## src/rtl/des_3des_sequencer.sv

```systemverilog
// des_3des_sequencer: sequences one shared, pipelined single-DES core through
// three passes to perform a 3DES (EDE) encrypt or decrypt of one 64-bit block.
//
// Ports:
//   clk, rst                    clock (rising edge), async active-high reset
//   in_valid/in_ready           block input handshake (in_ready = IDLE)
//   in_block, in_decrypt        input block and mode (0 = encrypt, 1 = decrypt)
//   core_block_in               registered block presented to the DES core
//   core_key_sel                key select for the schedule (0=K1, 1=K2, 2=K3)
//   core_key_decrypt            1 = schedule supplies round keys reversed
//   core_out                    DES core output, valid CORE_LATENCY edges later
//   out_valid/out_ready         result handshake
//   out_block                   3DES result
//   busy                        high in RUN or DONE
module des_3des_sequencer #(
  parameter int unsigned CORE_LATENCY = 16
) (
  input  logic        clk,
  input  logic        rst,
  input  logic        in_valid,
  output logic        in_ready,
  input  logic [0:63] in_block,
  input  logic        in_decrypt,
  output logic [0:63] core_block_in,
  output logic [1:0]  core_key_sel,
  output logic        core_key_decrypt,
  input  logic [0:63] core_out,
  output logic        out_valid,
  input  logic        out_ready,
  output logic [0:63] out_block,
  output logic        busy
);

  localparam int unsigned BLK_W  = 64;
  localparam int unsigned CNT_W  = 6;
  localparam int unsigned PASS_W = 2;
  localparam logic [CNT_W-1:0]  CAPTURE_CNT = CNT_W'(CORE_LATENCY);
  localparam logic [PASS_W-1:0] LAST_PASS   = PASS_W'(2);

  typedef enum logic [1:0] {
    S_IDLE = 2'd0,
    S_RUN  = 2'd1,
    S_DONE = 2'd2
  } state_t;

  state_t              r_state, w_state;
  logic [PASS_W-1:0]   r_pass, w_pass;
  logic [CNT_W-1:0]    r_cnt, w_cnt;
  logic                r_decrypt, w_decrypt;
  logic [0:BLK_W-1]    r_block_in, w_block_in;
  logic [1:0]          r_key_sel, w_key_sel;
  logic                r_key_dec, w_key_dec;
  logic                r_out_valid, w_out_valid;
  logic [0:BLK_W-1]    r_out_block, w_out_block;

  // Key order: encrypt K1,K2,K3; decrypt K3,K2,K1.
  function automatic logic [1:0] key_sel_f(input logic dec, input logic [PASS_W-1:0] pass);
    return dec ? 2'(2'd2 - pass) : pass;
  endfunction

  // Direction alternates per pass: encrypt E,D,E; decrypt D,E,D.
  function automatic logic key_dec_f(input logic dec, input logic [PASS_W-1:0] pass);
    return dec ^ pass[0];
  endfunction

  // State and datapath registers
  always_ff @(posedge clk or posedge rst) begin
    if (rst) begin
      r_state     <= S_IDLE;
      r_pass      <= '0;
      r_cnt       <= '0;
      r_decrypt   <= 1'b0;
      r_block_in  <= '0;
      r_key_sel   <= '0;
      r_key_dec   <= 1'b0;
      r_out_valid <= 1'b0;
      r_out_block <= '0;
    end else begin
      r_state     <= w_state;
      r_pass      <= w_pass;
      r_cnt       <= w_cnt;
      r_decrypt   <= w_decrypt;
      r_block_in  <= w_block_in;
      r_key_sel   <= w_key_sel;
      r_key_dec   <= w_key_dec;
      r_out_valid <= w_out_valid;
      r_out_block <= w_out_block;
    end
  end

  // Next-state and datapath next values
  always_comb begin
    w_state     = r_state;
    w_pass      = r_pass;
    w_cnt       = r_cnt;
    w_decrypt   = r_decrypt;
    w_block_in  = r_block_in;
    w_key_sel   = r_key_sel;
    w_key_dec   = r_key_dec;
    w_out_valid = r_out_valid;
    w_out_block = r_out_block;
    unique case (r_state)
      S_IDLE: begin
        // in_ready is high in IDLE, so in_valid alone completes the handshake
        if (in_valid) begin
          w_state    = S_RUN;
          w_block_in = in_block;
          w_decrypt  = in_decrypt;
          w_pass     = '0;
          w_cnt      = '0;
          w_key_sel  = key_sel_f(in_decrypt, '0);
          w_key_dec  = key_dec_f(in_decrypt, '0);
        end
      end
      S_RUN: begin
        w_cnt = r_cnt + CNT_W'(1);
        if (r_cnt == CAPTURE_CNT) begin
          if (r_pass == LAST_PASS) begin
            w_out_block = core_out;
            w_out_valid = 1'b1;
            w_state     = S_DONE;
          end else begin
            // Feed the result back and switch keys on the same edge
            w_block_in = core_out;
            w_pass     = r_pass + PASS_W'(1);
            w_cnt      = '0;
            w_key_sel  = key_sel_f(r_decrypt, r_pass + PASS_W'(1));
            w_key_dec  = key_dec_f(r_decrypt, r_pass + PASS_W'(1));
          end
        end
      end
      S_DONE: begin
        if (out_ready) begin
          w_out_valid = 1'b0;
          w_state     = S_IDLE;
        end
      end
      default: w_state = S_IDLE;
    endcase
  end

  assign in_ready         = (r_state == S_IDLE);
  assign busy             = (r_state != S_IDLE);
  assign core_block_in    = r_block_in;
  assign core_key_sel     = r_key_sel;
  assign core_key_decrypt = r_key_dec;
  assign out_valid        = r_out_valid;
  assign out_block        = r_out_block;

endmodule

```

## config.mk

```make
export PLATFORM = asap7
export DESIGN_NAME = des_3des_sequencer
export DESIGN_NICKNAME = d
export VERILOG_FILES = /design/src/rtl/des_3des_sequencer.sv
export SDC_FILE = /design/constraint.sdc
export NUM_CORES = 1
export LEC_CHECK = 0
export ABC_AREA = 0
export BUFFER_PORTS_ARGS = -buffer_cell BUFx2_ASAP7_75t_R
export CAP_MARGIN = 25
export CORE_UTILIZATION = 57
export CORNER = BC
export CTS_CLUSTER_DIAMETER = 30
export DETAILED_ROUTE_END_ITERATION = 6
export PLACE_DENSITY = 0.88
export RECOVER_POWER = 25
export SYNTH_ARGS = -nofsm -noshare
export SYNTH_HDL_FRONTEND = slang
export SYNTH_SLANG_ARGS = --single-unit
```

## constraint.sdc

```tcl
# times in ps, capacitances in fF
create_clock -name clk -period 580 [get_ports clk]
set_input_delay 58 -clock clk [delete_from_list [all_inputs] [get_ports clk]]
set_output_delay 58 -clock clk [all_outputs]
set_load 1 [all_outputs]
```

### Yosys cells after proc, flatten, opt, wreduce, memory -nomap -nowiden

Index checks and enable logic that the tools add are counted.

* register bits: 143
* input bits: 133

* $add $sub $neg: 3
* equality and inequality tests: 9
* muxes and demuxes: 31
* bitwise logic cells: 1
* reduce and logical (&&, ||, !) cells: 10

Operator list (count)
* $mux W64: 3
* $pmux W64 S2: 1
* $mux W2: 12
* $mux W6: 3
* $pmux W6 S2: 1
* $reduce_and A4 Y1: 3
* $ne A2 B2 Y1 const B: 5
* $pmux W2 S2: 2
* $add A6 B1 Y6 const B: 1
* $eq A6 B5 Y1 const B: 1
* $mux W1: 6
* $pmux W2 S3: 1
* $reduce_bool A2 Y1: 3
* $eq A2 B2 Y1 const B: 2
* $pmux W1 S2: 2
* $reduce_and A2 Y1: 2
* $reduce_and A3 Y1: 1
* $add A2 B1 Y2 const B: 1
* $eq A2 B1 Y1 const B: 1
* $logic_not A2 Y1: 1
* $sub A2 B2 Y2 const A: 1
* $xor A1 B1 Y1: 1

### Depth between registers and ports, before layout

Gate-level depths: netlist of the first run.

* depth after elaboration: 6
* gate-level depth with buffers: 8
* gate-level depth less buffers: 5

### Worst setup path before layout of the first run

Ideal clock, no wire load.

* path type: reg2reg
* start: reg r_cnt[0]
* end: reg r_out_block, in the netlist out_block[10]
* library setup time: 14.7 ps
* arrival time: 189.1 ps
* setup slack: 376.2 ps
* cell stages (with the launch flop): 9
* path buffers: 3
* period minus slack after synthesis: 203.8 ps
* path through: DFFASRHQNx1 > BUFx6f > AND4x1 > NAND3x1 > OR3x1 > BUFx3 > BUFx6f > NAND2x1 > OA21x2

* longest elaborated chain between the ends: 2

Ends and longest elaborated chain
* from (decl): RTL line 48 `logic [CNT_W-1:0] r_cnt, w_cnt;`
* from (signal assigned): RTL line 81 `r_cnt <= w_cnt;`
* $eq A6 B5 Y1: RTL line 117 `if (r_cnt == CAPTURE_CNT) begin`
* $reduce_and A3 Y1 (no line)
* to (signal assigned): RTL line 87 `r_out_block <= w_out_block;`
* to (decl): RTL line 54 `logic [0:BLK_W-1] r_out_block, w_out_block;`

Every way passes these cells.
A chain may end at the register's enable or synchronous reset.

### Worst setup path after layout of the first run

* start: reg r_state[0]
* end: reg r_out_block, in the netlist out_block[48]

* longest elaborated chain between the ends: 2

Ends and longest elaborated chain
* from (decl): RTL line 46 `state_t r_state, w_state;`
* from (signal assigned): RTL line 79 `r_state <= w_state;`
* $eq A2 B1 Y1: RTL line 102 `unique case (r_state)`
* $reduce_and A3 Y1 (no line)

Every way passes these cells.

==> impl_metrics.xml, run 1 <==
<?xml version="1.0" encoding="UTF-8"?>
<metrics>
  <group name="run_status">
    <metric name="run_status" unit="">complete, but fails checks</metric>
    <metric name="failed_checks" unit="">max-capacitance violations, max-slew violations</metric>
  </group>
  <group name="sta">
    <metric name="clock.fmax" unit="MHz">2110</metric>
    <metric name="worst-slew-pin-transition" unit="ps">559</metric>
    <metric name="fin_worst_hold_slack" unit="ps">11.8</metric>
    <metric name="rsz0062_at_grt" unit="">false</metric>
    <metric name="final-max-slew-violation-count" unit="">163</metric>
    <metric name="final_sum_of_negative_setup_slack" unit="ps">0</metric>
    <metric name="final_hold_viol_count" unit="">0</metric>
    <metric name="worst_clock_skew_on_the_final_layout" unit="ps">4.12</metric>
    <metric name="setup-violations-final" unit="">0</metric>
    <metric name="timing.slew.headroom" unit="">-0.748</metric>
    <metric name="final.period_utilization" unit="">0.818</metric>
    <metric name="final.min_clock_period" unit="ps">474</metric>
    <metric name="worst_slack" unit="ps">106</metric>
  </group>
  <group name="die">
    <metric name="io_pins" unit="">267</metric>
    <metric name="coreArea" unit="µm²">186</metric>
    <metric name="die_w" unit="µm">15.8</metric>
    <metric name="die_height" unit="µm">15.8</metric>
    <metric name="die_area" unit="µm²">250</metric>
    <metric name="placementRows" unit="">50</metric>
    <metric name="initial_utilization" unit="">0.585</metric>
  </group>
  <group name="placement">
    <metric name="portBuffers" unit="">266</metric>
    <metric name="placedInstanceArea" unit="µm²">133</metric>
    <metric name="dp.final_hpwl" unit="µm">1820</metric>
    <metric name="gp_congestion" unit="">0.576</metric>
    <metric name="placement.setup.worst_slack" unit="ps">234</metric>
  </group>
  <group name="power_and_ir_drop">
    <metric name="power.share.clock" unit="">0.250</metric>
    <metric name="ir_worst_vdd" unit="mV">3.27</metric>
    <metric name="power.combinational.fraction" unit="">0.331</metric>
    <metric name="power.share.sequential" unit="">0.419</metric>
    <metric name="switching_power" unit="mW">0.477</metric>
    <metric name="power.static_leakage" unit="nW">69.5</metric>
    <metric name="power.internal" unit="mW">0.944</metric>
    <metric name="power.share.switching" unit="">0.336</metric>
    <metric name="power_density" unit="mW/mm²">10300</metric>
  </group>
  <group name="grt">
    <metric name="grt_usage" unit="">0.124</metric>
    <metric name="number_of_global_route_vias_before_repair" unit="">7910</metric>
    <metric name="largest_net_degree_at_the_start_of_global_routing" unit="">130</metric>
    <metric name="overflow" unit="">0</metric>
    <metric name="grt_first_pass_wirelength" unit="µm">3950</metric>
  </group>
  <group name="setup_path">
    <metric name="worstSetupStartpointType" unit="">flip-flop</metric>
    <metric name="cp_cell_sequence" unit="">INVx1, NAND2x2, OR3x4, NAND2x1, OA21x2</metric>
    <metric name="critical-path-max-stage-delay" unit="ps">84</metric>
    <metric name="worst_setup_path_startpoint" unit="">r_state[0]</metric>
    <metric name="cp_data_arrival_time" unit="ps">520</metric>
    <metric name="worst_setup_path_end_kind" unit="">flip-flop</metric>
    <metric name="timing.critical_path.slowest_stage_cell" unit="">OR3x4</metric>
    <metric name="r2r.worst_path.cells" unit="">5</metric>
    <metric name="critical_path.max_fanout" unit="">129</metric>
    <metric name="cpLargestDelayFamily" unit="">simple AND/OR/NAND/NOR gates</metric>
    <metric name="critPathKind" unit="">reg -&gt; reg</metric>
    <metric name="cp.buffers_inverters" unit="">1</metric>
    <metric name="worst_ep_required_time" unit="ps">626</metric>
    <metric name="worst-path-stages" unit="">5</metric>
    <metric name="worstReg2RegStart" unit="">r_state[0]</metric>
  </group>
  <group name="logic_synthesis">
    <metric name="yosysSeqAreaShare" unit="">0.495</metric>
    <metric name="yosys.cell_types.count" unit="">25</metric>
    <metric name="post_synth_top_area_share" unit="">0.495</metric>
    <metric name="yosys.area.top_type" unit="">DFFASRHQNx1</metric>
    <metric name="synth_seq_cells" unit="">142</metric>
    <metric name="number_of_warning_messages_in_the_yosys_log" unit="">1</metric>
    <metric name="syn_inst" unit="">786</metric>
    <metric name="synthTopCellsByArea" unit="">DFFASRHQNx1, NAND2x1, AOI21x1</metric>
    <metric name="postSynthAreaPerCell" unit="µm²">0.138</metric>
    <metric name="mappedNetlistArea" unit="µm²">109</metric>
  </group>
  <group name="finish">
    <metric name="post-route-cell-area" unit="µm²">138</metric>
    <metric name="finish.utilization" unit="">0.740</metric>
    <metric name="final_layout_size_suffix_gt1_frac" unit="">0.324</metric>
    <metric name="area_added_between_synthesis_and_finish" unit="%">26.5</metric>
    <metric name="total_nets_final" unit="">1297</metric>
    <metric name="num_antenna_cells" unit="">0</metric>
  </group>
  <group name="cts">
    <metric name="cts_made_buffers" unit="">17</metric>
    <metric name="tritoncts_clock_tree" unit="">built</metric>
    <metric name="clock_sink_count" unit="">142</metric>
    <metric name="path_clk_slew" unit="ps">12</metric>
    <metric name="root_buffer" unit="">BUFx4</metric>
    <metric name="cts_hold_buf" unit="">0</metric>
    <metric name="clock_path_buffers" unit="">2</metric>
    <metric name="cts.repair.resized" unit="">0</metric>
    <metric name="htreeDepth" unit="">4</metric>
    <metric name="cts_post_setup_buffers_inserted" unit="">0</metric>
    <metric name="worst_skew_pair.late_latency" unit="ps">62</metric>
  </group>
  <group name="detailed_routing">
    <metric name="drt-wirelength-per-cell" unit="µm">1.97</metric>
    <metric name="drt_iter0_markers" unit="">162</metric>
    <metric name="drtAntennaViolNets" unit="">0</metric>
    <metric name="vias_per_cell" unit="">6.54</metric>
    <metric name="drtPass1Iterations" unit="">4</metric>
    <metric name="vias_post_dr" unit="">8346</metric>
    <metric name="wl" unit="µm">2520</metric>
    <metric name="drc" unit="">0</metric>
  </group>
  <group name="run">
    <metric name="max_cap_violations" unit="">1</metric>
  </group>
  <group name="min_path">
    <metric name="worst_hold_path.num_cells" unit="">2</metric>
    <metric name="worst_hold_startpoint" unit="">core_out[6]</metric>
    <metric name="hold_class" unit="">in -&gt; reg</metric>
  </group>
</metrics>
[final cells by class]
class | instances | area (µm²)
flip-flops and latches | 142 | 53.8
clock buffers | 22 | 4.16
multi-input cells | 442 | 43.2
inverters | 146 | 6.39
tie cells | 142 | 6.21
repair buffers | 273 | 20.2
well taps | 100 | 2.92
fillers | 947 | 48.3
clock inverters | 9 | 0.714
[final timing paths]
| kind | to | slack (ps) |
|---|---|---|
| worst max-delay path | out_block[48] | 106 |
| worst min-delay path | out_block[6] | 12 |
| worst max register to register | out_block[48] | 106 |
| worst min register to register | core_block_in[46] | 39 |
| max in group asynchronous | out_block[13] | 248 |
| min in group asynchronous | out_block[11] | 84 |
[Yosys cell counts, drive strengths merged]
cell type and instances:
AO21 14, OR3 5, AO32 1, INV 146
DFFASRHQN 142, OAI21 7, NOR2 3, OA21 68
AOI21 65, TIEHI 1, NAND3 1, NAND2 199
AND4 67, OR2 1, BUF 55, OA211 1
AND3 7, OR4 1, AND2 2
[cell families after synthesis]
logic type,count (synthesis),synth area share
flip-flops,142,0.495
AND/OR/NAND/NOR,286,0.241
AO/OA/AOI/OAI,156,0.155
buffers and inverters,201,0.109
other,1,0.000402
[flip-flops by register name, indices dropped and copies added, names as in the netlist]
name and cells:
core_block_in 64, r_pass 1, out_block 64, core_key_sel 2
r_state 2, r_cnt 6, r_decrypt 1, out_valid 1
core_key_decrypt 1
[cells in the final DEF (no fill, tap or decap), types with 13 or more instances in the layout]
cell	n
DFFASRHQNx1	142
BUFx10	16
AND4x1	67
TIEHIx1	142
NAND2x1	197
BUFx2	270
AOI21x1	65
AO21x1	13
OA21x2	68
INVx1	146
[power groups by stage]
stage | Sequential [mW] | Clock [mW] | Combinational (mW)
after global routing | 0.603 | 0.368 | 0.494
after floorplan | 0.585 | 0 | 0.311
after CTS | 0.595 | 0.356 | 0.471
after detailed placement | 0.600 | 0 | 0.470
after global placement | 0.601 | 0 | 0.460
final | 0.596 | 0.355 | 0.470
[routing by layer]
layer  part of all wire  wire [µm]  vias to the layer above  track usage
M1                    -          -                     3088            -
M2                 0.33        821                     4362        0.273
M3                 0.46       1170                      719        0.237
M4                 0.13        329                      177       0.0434
M5                0.079        198                        0       0.0596
M6                    0          0                        0            0
M7                    0          0                        -            0
[per-stage QoR]
step,power (mW),std cells
after global placement,1.06,1243
after detailed placement,1.07,1244
after floorplan,0.896,927
after CTS,1.42,1275
after global routing,1.47,1276
final,1.42,1276
[worst register-to-register path: stages, from the launching register on]
cell	delay (ps)
DFFASRHQNx1	53
INVx1	28
NAND2x2	41
OR3x4	85
NAND2x1	228
OA21x2	23
No activity file was read; power rests on OpenSTA's default activity.
==> run 2, diff against run 1 <==
--- a/config.mk
+++ b/config.mk
@@ -5,14 +5,14 @@
 export SDC_FILE = /design/constraint.sdc
 export NUM_CORES = 1
 export LEC_CHECK = 0
-export ABC_AREA = 0
+export ABC_AREA = 1
 export BUFFER_PORTS_ARGS = -buffer_cell BUFx2_ASAP7_75t_R
 export CAP_MARGIN = 25
-export CORE_UTILIZATION = 57
+export CORE_UTILIZATION = 49
 export CORNER = BC
 export CTS_CLUSTER_DIAMETER = 30
 export DETAILED_ROUTE_END_ITERATION = 6
-export PLACE_DENSITY = 0.88
+export PLACE_DENSITY = 0.79
 export RECOVER_POWER = 25
 export SYNTH_ARGS = -nofsm -noshare
 export SYNTH_HDL_FRONTEND = slang
==> constraint.sdc (replaced) <==
# times in ps, capacitances in fF
create_clock -name clk -period 420 [get_ports clk]
set_input_delay 42 -clock clk [delete_from_list [all_inputs] [get_ports clk]]
set_output_delay 42 -clock clk [all_outputs]
set_load 1 [all_outputs]
==> run 2 against run 1 <==
Net effect:
- the run now ends clean
- via count up 4.9%
- final area grew 11%
- register-to-register slack improved by 18 ps
- power up 130%
- largest cell class unchanged
- sequential power rose by 58%
- highest routed layer unchanged
- routed wire length is 2.1% higher
- critical path depth rose by 2
==> impl_metrics.xml, run 2 <==
<?xml version="1.0" encoding="UTF-8"?>
<metrics>
  <group name="run_status">
    <metric name="run_status" unit="">finished, final reports clean</metric>
  </group>
  <group name="die">
    <metric name="placementRows" unit="">58</metric>
    <metric name="die_area" unit="µm²">315</metric>
    <metric name="io_pins" unit="">267</metric>
    <metric name="die_height" unit="µm">17.8</metric>
    <metric name="die_w" unit="µm">17.8</metric>
    <metric name="initial_utilization" unit="">0.494</metric>
    <metric name="coreArea" unit="µm²">246</metric>
  </group>
  <group name="power_and_ir_drop">
    <metric name="power.internal" unit="mW">1.87</metric>
    <metric name="switching_power" unit="mW">1.40</metric>
    <metric name="ir_worst_vdd" unit="mV">10.6</metric>
    <metric name="power.share.switching" unit="">0.428</metric>
    <metric name="power.share.clock" unit="">0.150</metric>
    <metric name="power.static_leakage" unit="nW">64.6</metric>
    <metric name="power_density" unit="mW/mm²">21500</metric>
    <metric name="power.combinational.fraction" unit="">0.561</metric>
    <metric name="report.power.total" unit="mW">3.28</metric>
    <metric name="power.share.sequential" unit="">0.288</metric>
  </group>
  <group name="finish">
    <metric name="most-common-layout-cells" unit="">BUFx2, INVx1, NOR2x1</metric>
    <metric name="total_nets_final" unit="">1446</metric>
    <metric name="layout.area.seq" unit="µm²">53.8</metric>
    <metric name="layout.cells.most_common" unit="">BUFx2</metric>
    <metric name="n_fill_cell" unit="">1360</metric>
    <metric name="area_added_between_synthesis_and_finish" unit="%">25.3</metric>
    <metric name="num_antenna_cells" unit="">0</metric>
    <metric name="final_layout_size_suffix_gt1_frac" unit="">0.250</metric>
    <metric name="multi_input_area" unit="µm²">53.0</metric>
  </group>
  <group name="setup_path">
    <metric name="worstSetupStartpointType" unit="">flip-flop</metric>
    <metric name="r2r.worst_path.cells" unit="">7</metric>
    <metric name="worst_ep_required_time" unit="ps">465</metric>
    <metric name="critPathKind" unit="">reg -&gt; reg</metric>
    <metric name="worst_setup_path_end_kind" unit="">flip-flop</metric>
    <metric name="cp_data_arrival_time" unit="ps">342</metric>
    <metric name="setup_slack_of_the_worst_register_to_register_path" unit="ps">123</metric>
    <metric name="critical_path.max_fanout" unit="">100</metric>
  </group>
  <group name="sta">
    <metric name="final-max-slew-violation-count" unit="">0</metric>
    <metric name="worst-slew-pin-transition" unit="ps">210</metric>
    <metric name="final_hold_viol_count" unit="">0</metric>
    <metric name="final_sum_of_negative_setup_slack" unit="ps">0</metric>
    <metric name="setup-violations-final" unit="">0</metric>
    <metric name="final.min_clock_period" unit="ps">297</metric>
    <metric name="worst_clock_skew_on_the_final_layout" unit="ps">3.38</metric>
    <metric name="clock.fmax" unit="MHz">3370</metric>
    <metric name="timing.slew.headroom" unit="">0.345</metric>
    <metric name="rsz0062_at_grt" unit="">false</metric>
    <metric name="final.period_utilization" unit="">0.706</metric>
  </group>
  <group name="min_path">
    <metric name="hold_class" unit="">in -&gt; reg</metric>
    <metric name="worst_hold_path.num_cells" unit="">3</metric>
  </group>
  <group name="detailed_routing">
    <metric name="drt_iter0_markers" unit="">190</metric>
    <metric name="vias_post_dr" unit="">8753</metric>
    <metric name="drc" unit="">0</metric>
    <metric name="drtAntennaViolNets" unit="">0</metric>
    <metric name="drtPass1Iterations" unit="">4</metric>
    <metric name="wl" unit="µm">2570</metric>
    <metric name="drt-wirelength-per-cell" unit="µm">1.78</metric>
    <metric name="vias_per_cell" unit="">6.07</metric>
  </group>
  <group name="logic_synthesis">
    <metric name="synth_seq_cells" unit="">142</metric>
    <metric name="postSynth.asyncResetShare" unit="">1.00</metric>
    <metric name="synth.cells.most_frequent" unit="">INVx1, NOR2x1, DFFASRHQNx1</metric>
    <metric name="yosysSeqAreaShare" unit="">0.443</metric>
    <metric name="yosys.area.top_type" unit="">DFFASRHQNx1</metric>
    <metric name="mappedNetlistArea" unit="µm²">122</metric>
    <metric name="synth_most_common_cell" unit="">INVx1</metric>
    <metric name="postSynthAreaPerCell" unit="µm²">0.131</metric>
    <metric name="yosys.cell_types.count" unit="">25</metric>
    <metric name="number_of_warning_messages_in_the_yosys_log" unit="">1</metric>
    <metric name="syn_inst" unit="">930</metric>
    <metric name="synthTopCellsByArea" unit="">DFFASRHQNx1, NOR2x1, AO21x1</metric>
    <metric name="post_synth_top_area_share" unit="">0.443</metric>
    <metric name="most_frequently_used_flop_master_after_synthesis" unit="">DFFASRHQNx1</metric>
  </group>
  <group name="placement">
    <metric name="gp_congestion" unit="">0.560</metric>
    <metric name="dp.final_hpwl" unit="µm">1900</metric>
    <metric name="portBuffers" unit="">266</metric>
  </group>
  <group name="grt">
    <metric name="number_of_global_route_vias_before_repair" unit="">8419</metric>
    <metric name="grt_first_pass_wirelength" unit="µm">4110</metric>
    <metric name="grt_busiest_layer" unit="">M2</metric>
    <metric name="largest_net_degree_at_the_start_of_global_routing" unit="">101</metric>
    <metric name="grt_use_m2" unit="">0.215</metric>
    <metric name="grt_use_m4" unit="">0.0383</metric>
    <metric name="globalRoutem3Util" unit="">0.201</metric>
    <metric name="grt_usage" unit="">0.0997</metric>
    <metric name="overflow" unit="">0</metric>
  </group>
  <group name="cts">
    <metric name="worst_skew_pair.late_latency" unit="ps">61</metric>
    <metric name="clock_path_buffers" unit="">2</metric>
    <metric name="root_buffer" unit="">BUFx4</metric>
    <metric name="cts_post_setup_buffers_inserted" unit="">0</metric>
    <metric name="cts_made_buffers" unit="">17</metric>
    <metric name="clock_sink_count" unit="">142</metric>
    <metric name="htreeDepth" unit="">4</metric>
    <metric name="tritoncts_clock_tree" unit="">built</metric>
    <metric name="path_clk_slew" unit="ps">11</metric>
  </group>
  <group name="run">
    <metric name="max_cap_violations" unit="">0</metric>
  </group>
</metrics>
run 2: cell count changes in the layout (fill, tap and decap cells not counted), moves of 5 or more:
cell,previous run,this run
AND3x1,6,1
AND4x1,67,0
AO21x1,13,129
AOI21x1,65,70
BUFx6f,0,5
INVx1,146,208
NAND2x1,197,18
NOR2x1,3,206
NOR3x1,0,68
OA21x2,68,2
run 2: per-layer routing:
layer / routed length [µm] / up-vias
M7: 0 / -
M6: 0 / 0
M5: 140 / 0
M4: 267 / 171
M3: 1250 / 543
M2: 918 / 4598
M1: - / 3441
run 2: worst max-delay path: stages (launching register included):
cell and delay [ps]:
DFFASRHQNx1 58, INVx2 13, NAND2x2 12, BUFx6f 37
AOI21x1 30, BUFx6f 43, NOR3x1 24, NOR2x1 11
run 2: timing repair:
item	CTS	global route
endpoints found under the hold margin	34	0
gates resized for setup	0	0
hold buffers	3	0
run 2: layout make-up:
type	count	area share
inverters	211	0.0610
well taps	116	0.0222
tie cells	142	0.0408
flip-flops and latches	142	0.353
repair buffers	284	0.142
multi-input cells	515	0.348
clock buffers	21	0.0257
clock inverters	11	0.00785
run 2: power groups by stage:
stage          Combinational (mW)  Sequential, mW  Clock (mW)
2_1_floorplan                1.48           0.951           0
3_3_place_gp                 1.80           0.953           0
3_5_place_dp                 1.84           0.957           0
4_1_cts                      1.85           0.945       0.498
5_1_grt                      1.93           0.954       0.516
6_report                     1.84           0.944       0.492
run 2: path summary, 6_finish.rpt:
| path | startpoint | end |
|---|---|---|
| setup reg to reg | r_state[0] | core_block_in[11] |
| hold / removal | in_valid | r_state[0] |
| hold reg to reg | r_cnt[4] | r_cnt[4] |
| min in group asynchronous | rst | out_block[15] |
| setup / recovery | r_state[0] | core_block_in[11] |
| max in group asynchronous | rst | out_block[52] |
run 2: per-stage QoR:
stage               hold slack, ps   util  area [µm²]  setup WS (ps)  std cells
global route                 0.467  0.619         152            130       1442
detailed placement            44.9  0.599         147            145       1407
finish                        3.30  0.619         152            123       1442
CTS                          0.923  0.620         153            142       1442
floorplan                     42.6      -         128            113       1071
global placement              44.1  0.595         146            153       1404
run 2: logic make-up (layout without fill, tap and decap cells):
| kind of cell | Yosys count | count (layout) | share of synthesized area |
|---|---|---|---|
| simple gates | 298 | 298 | 0.256 |
| buf+inv | 272 | 527 | 0.122 |
| xor+xnor | 5 | 5 | 0.00659 |
| compound gates | 212 | 212 | 0.173 |
| flops | 142 | 142 | 0.443 |
| other cells | 1 | 142 | 0.000360 |
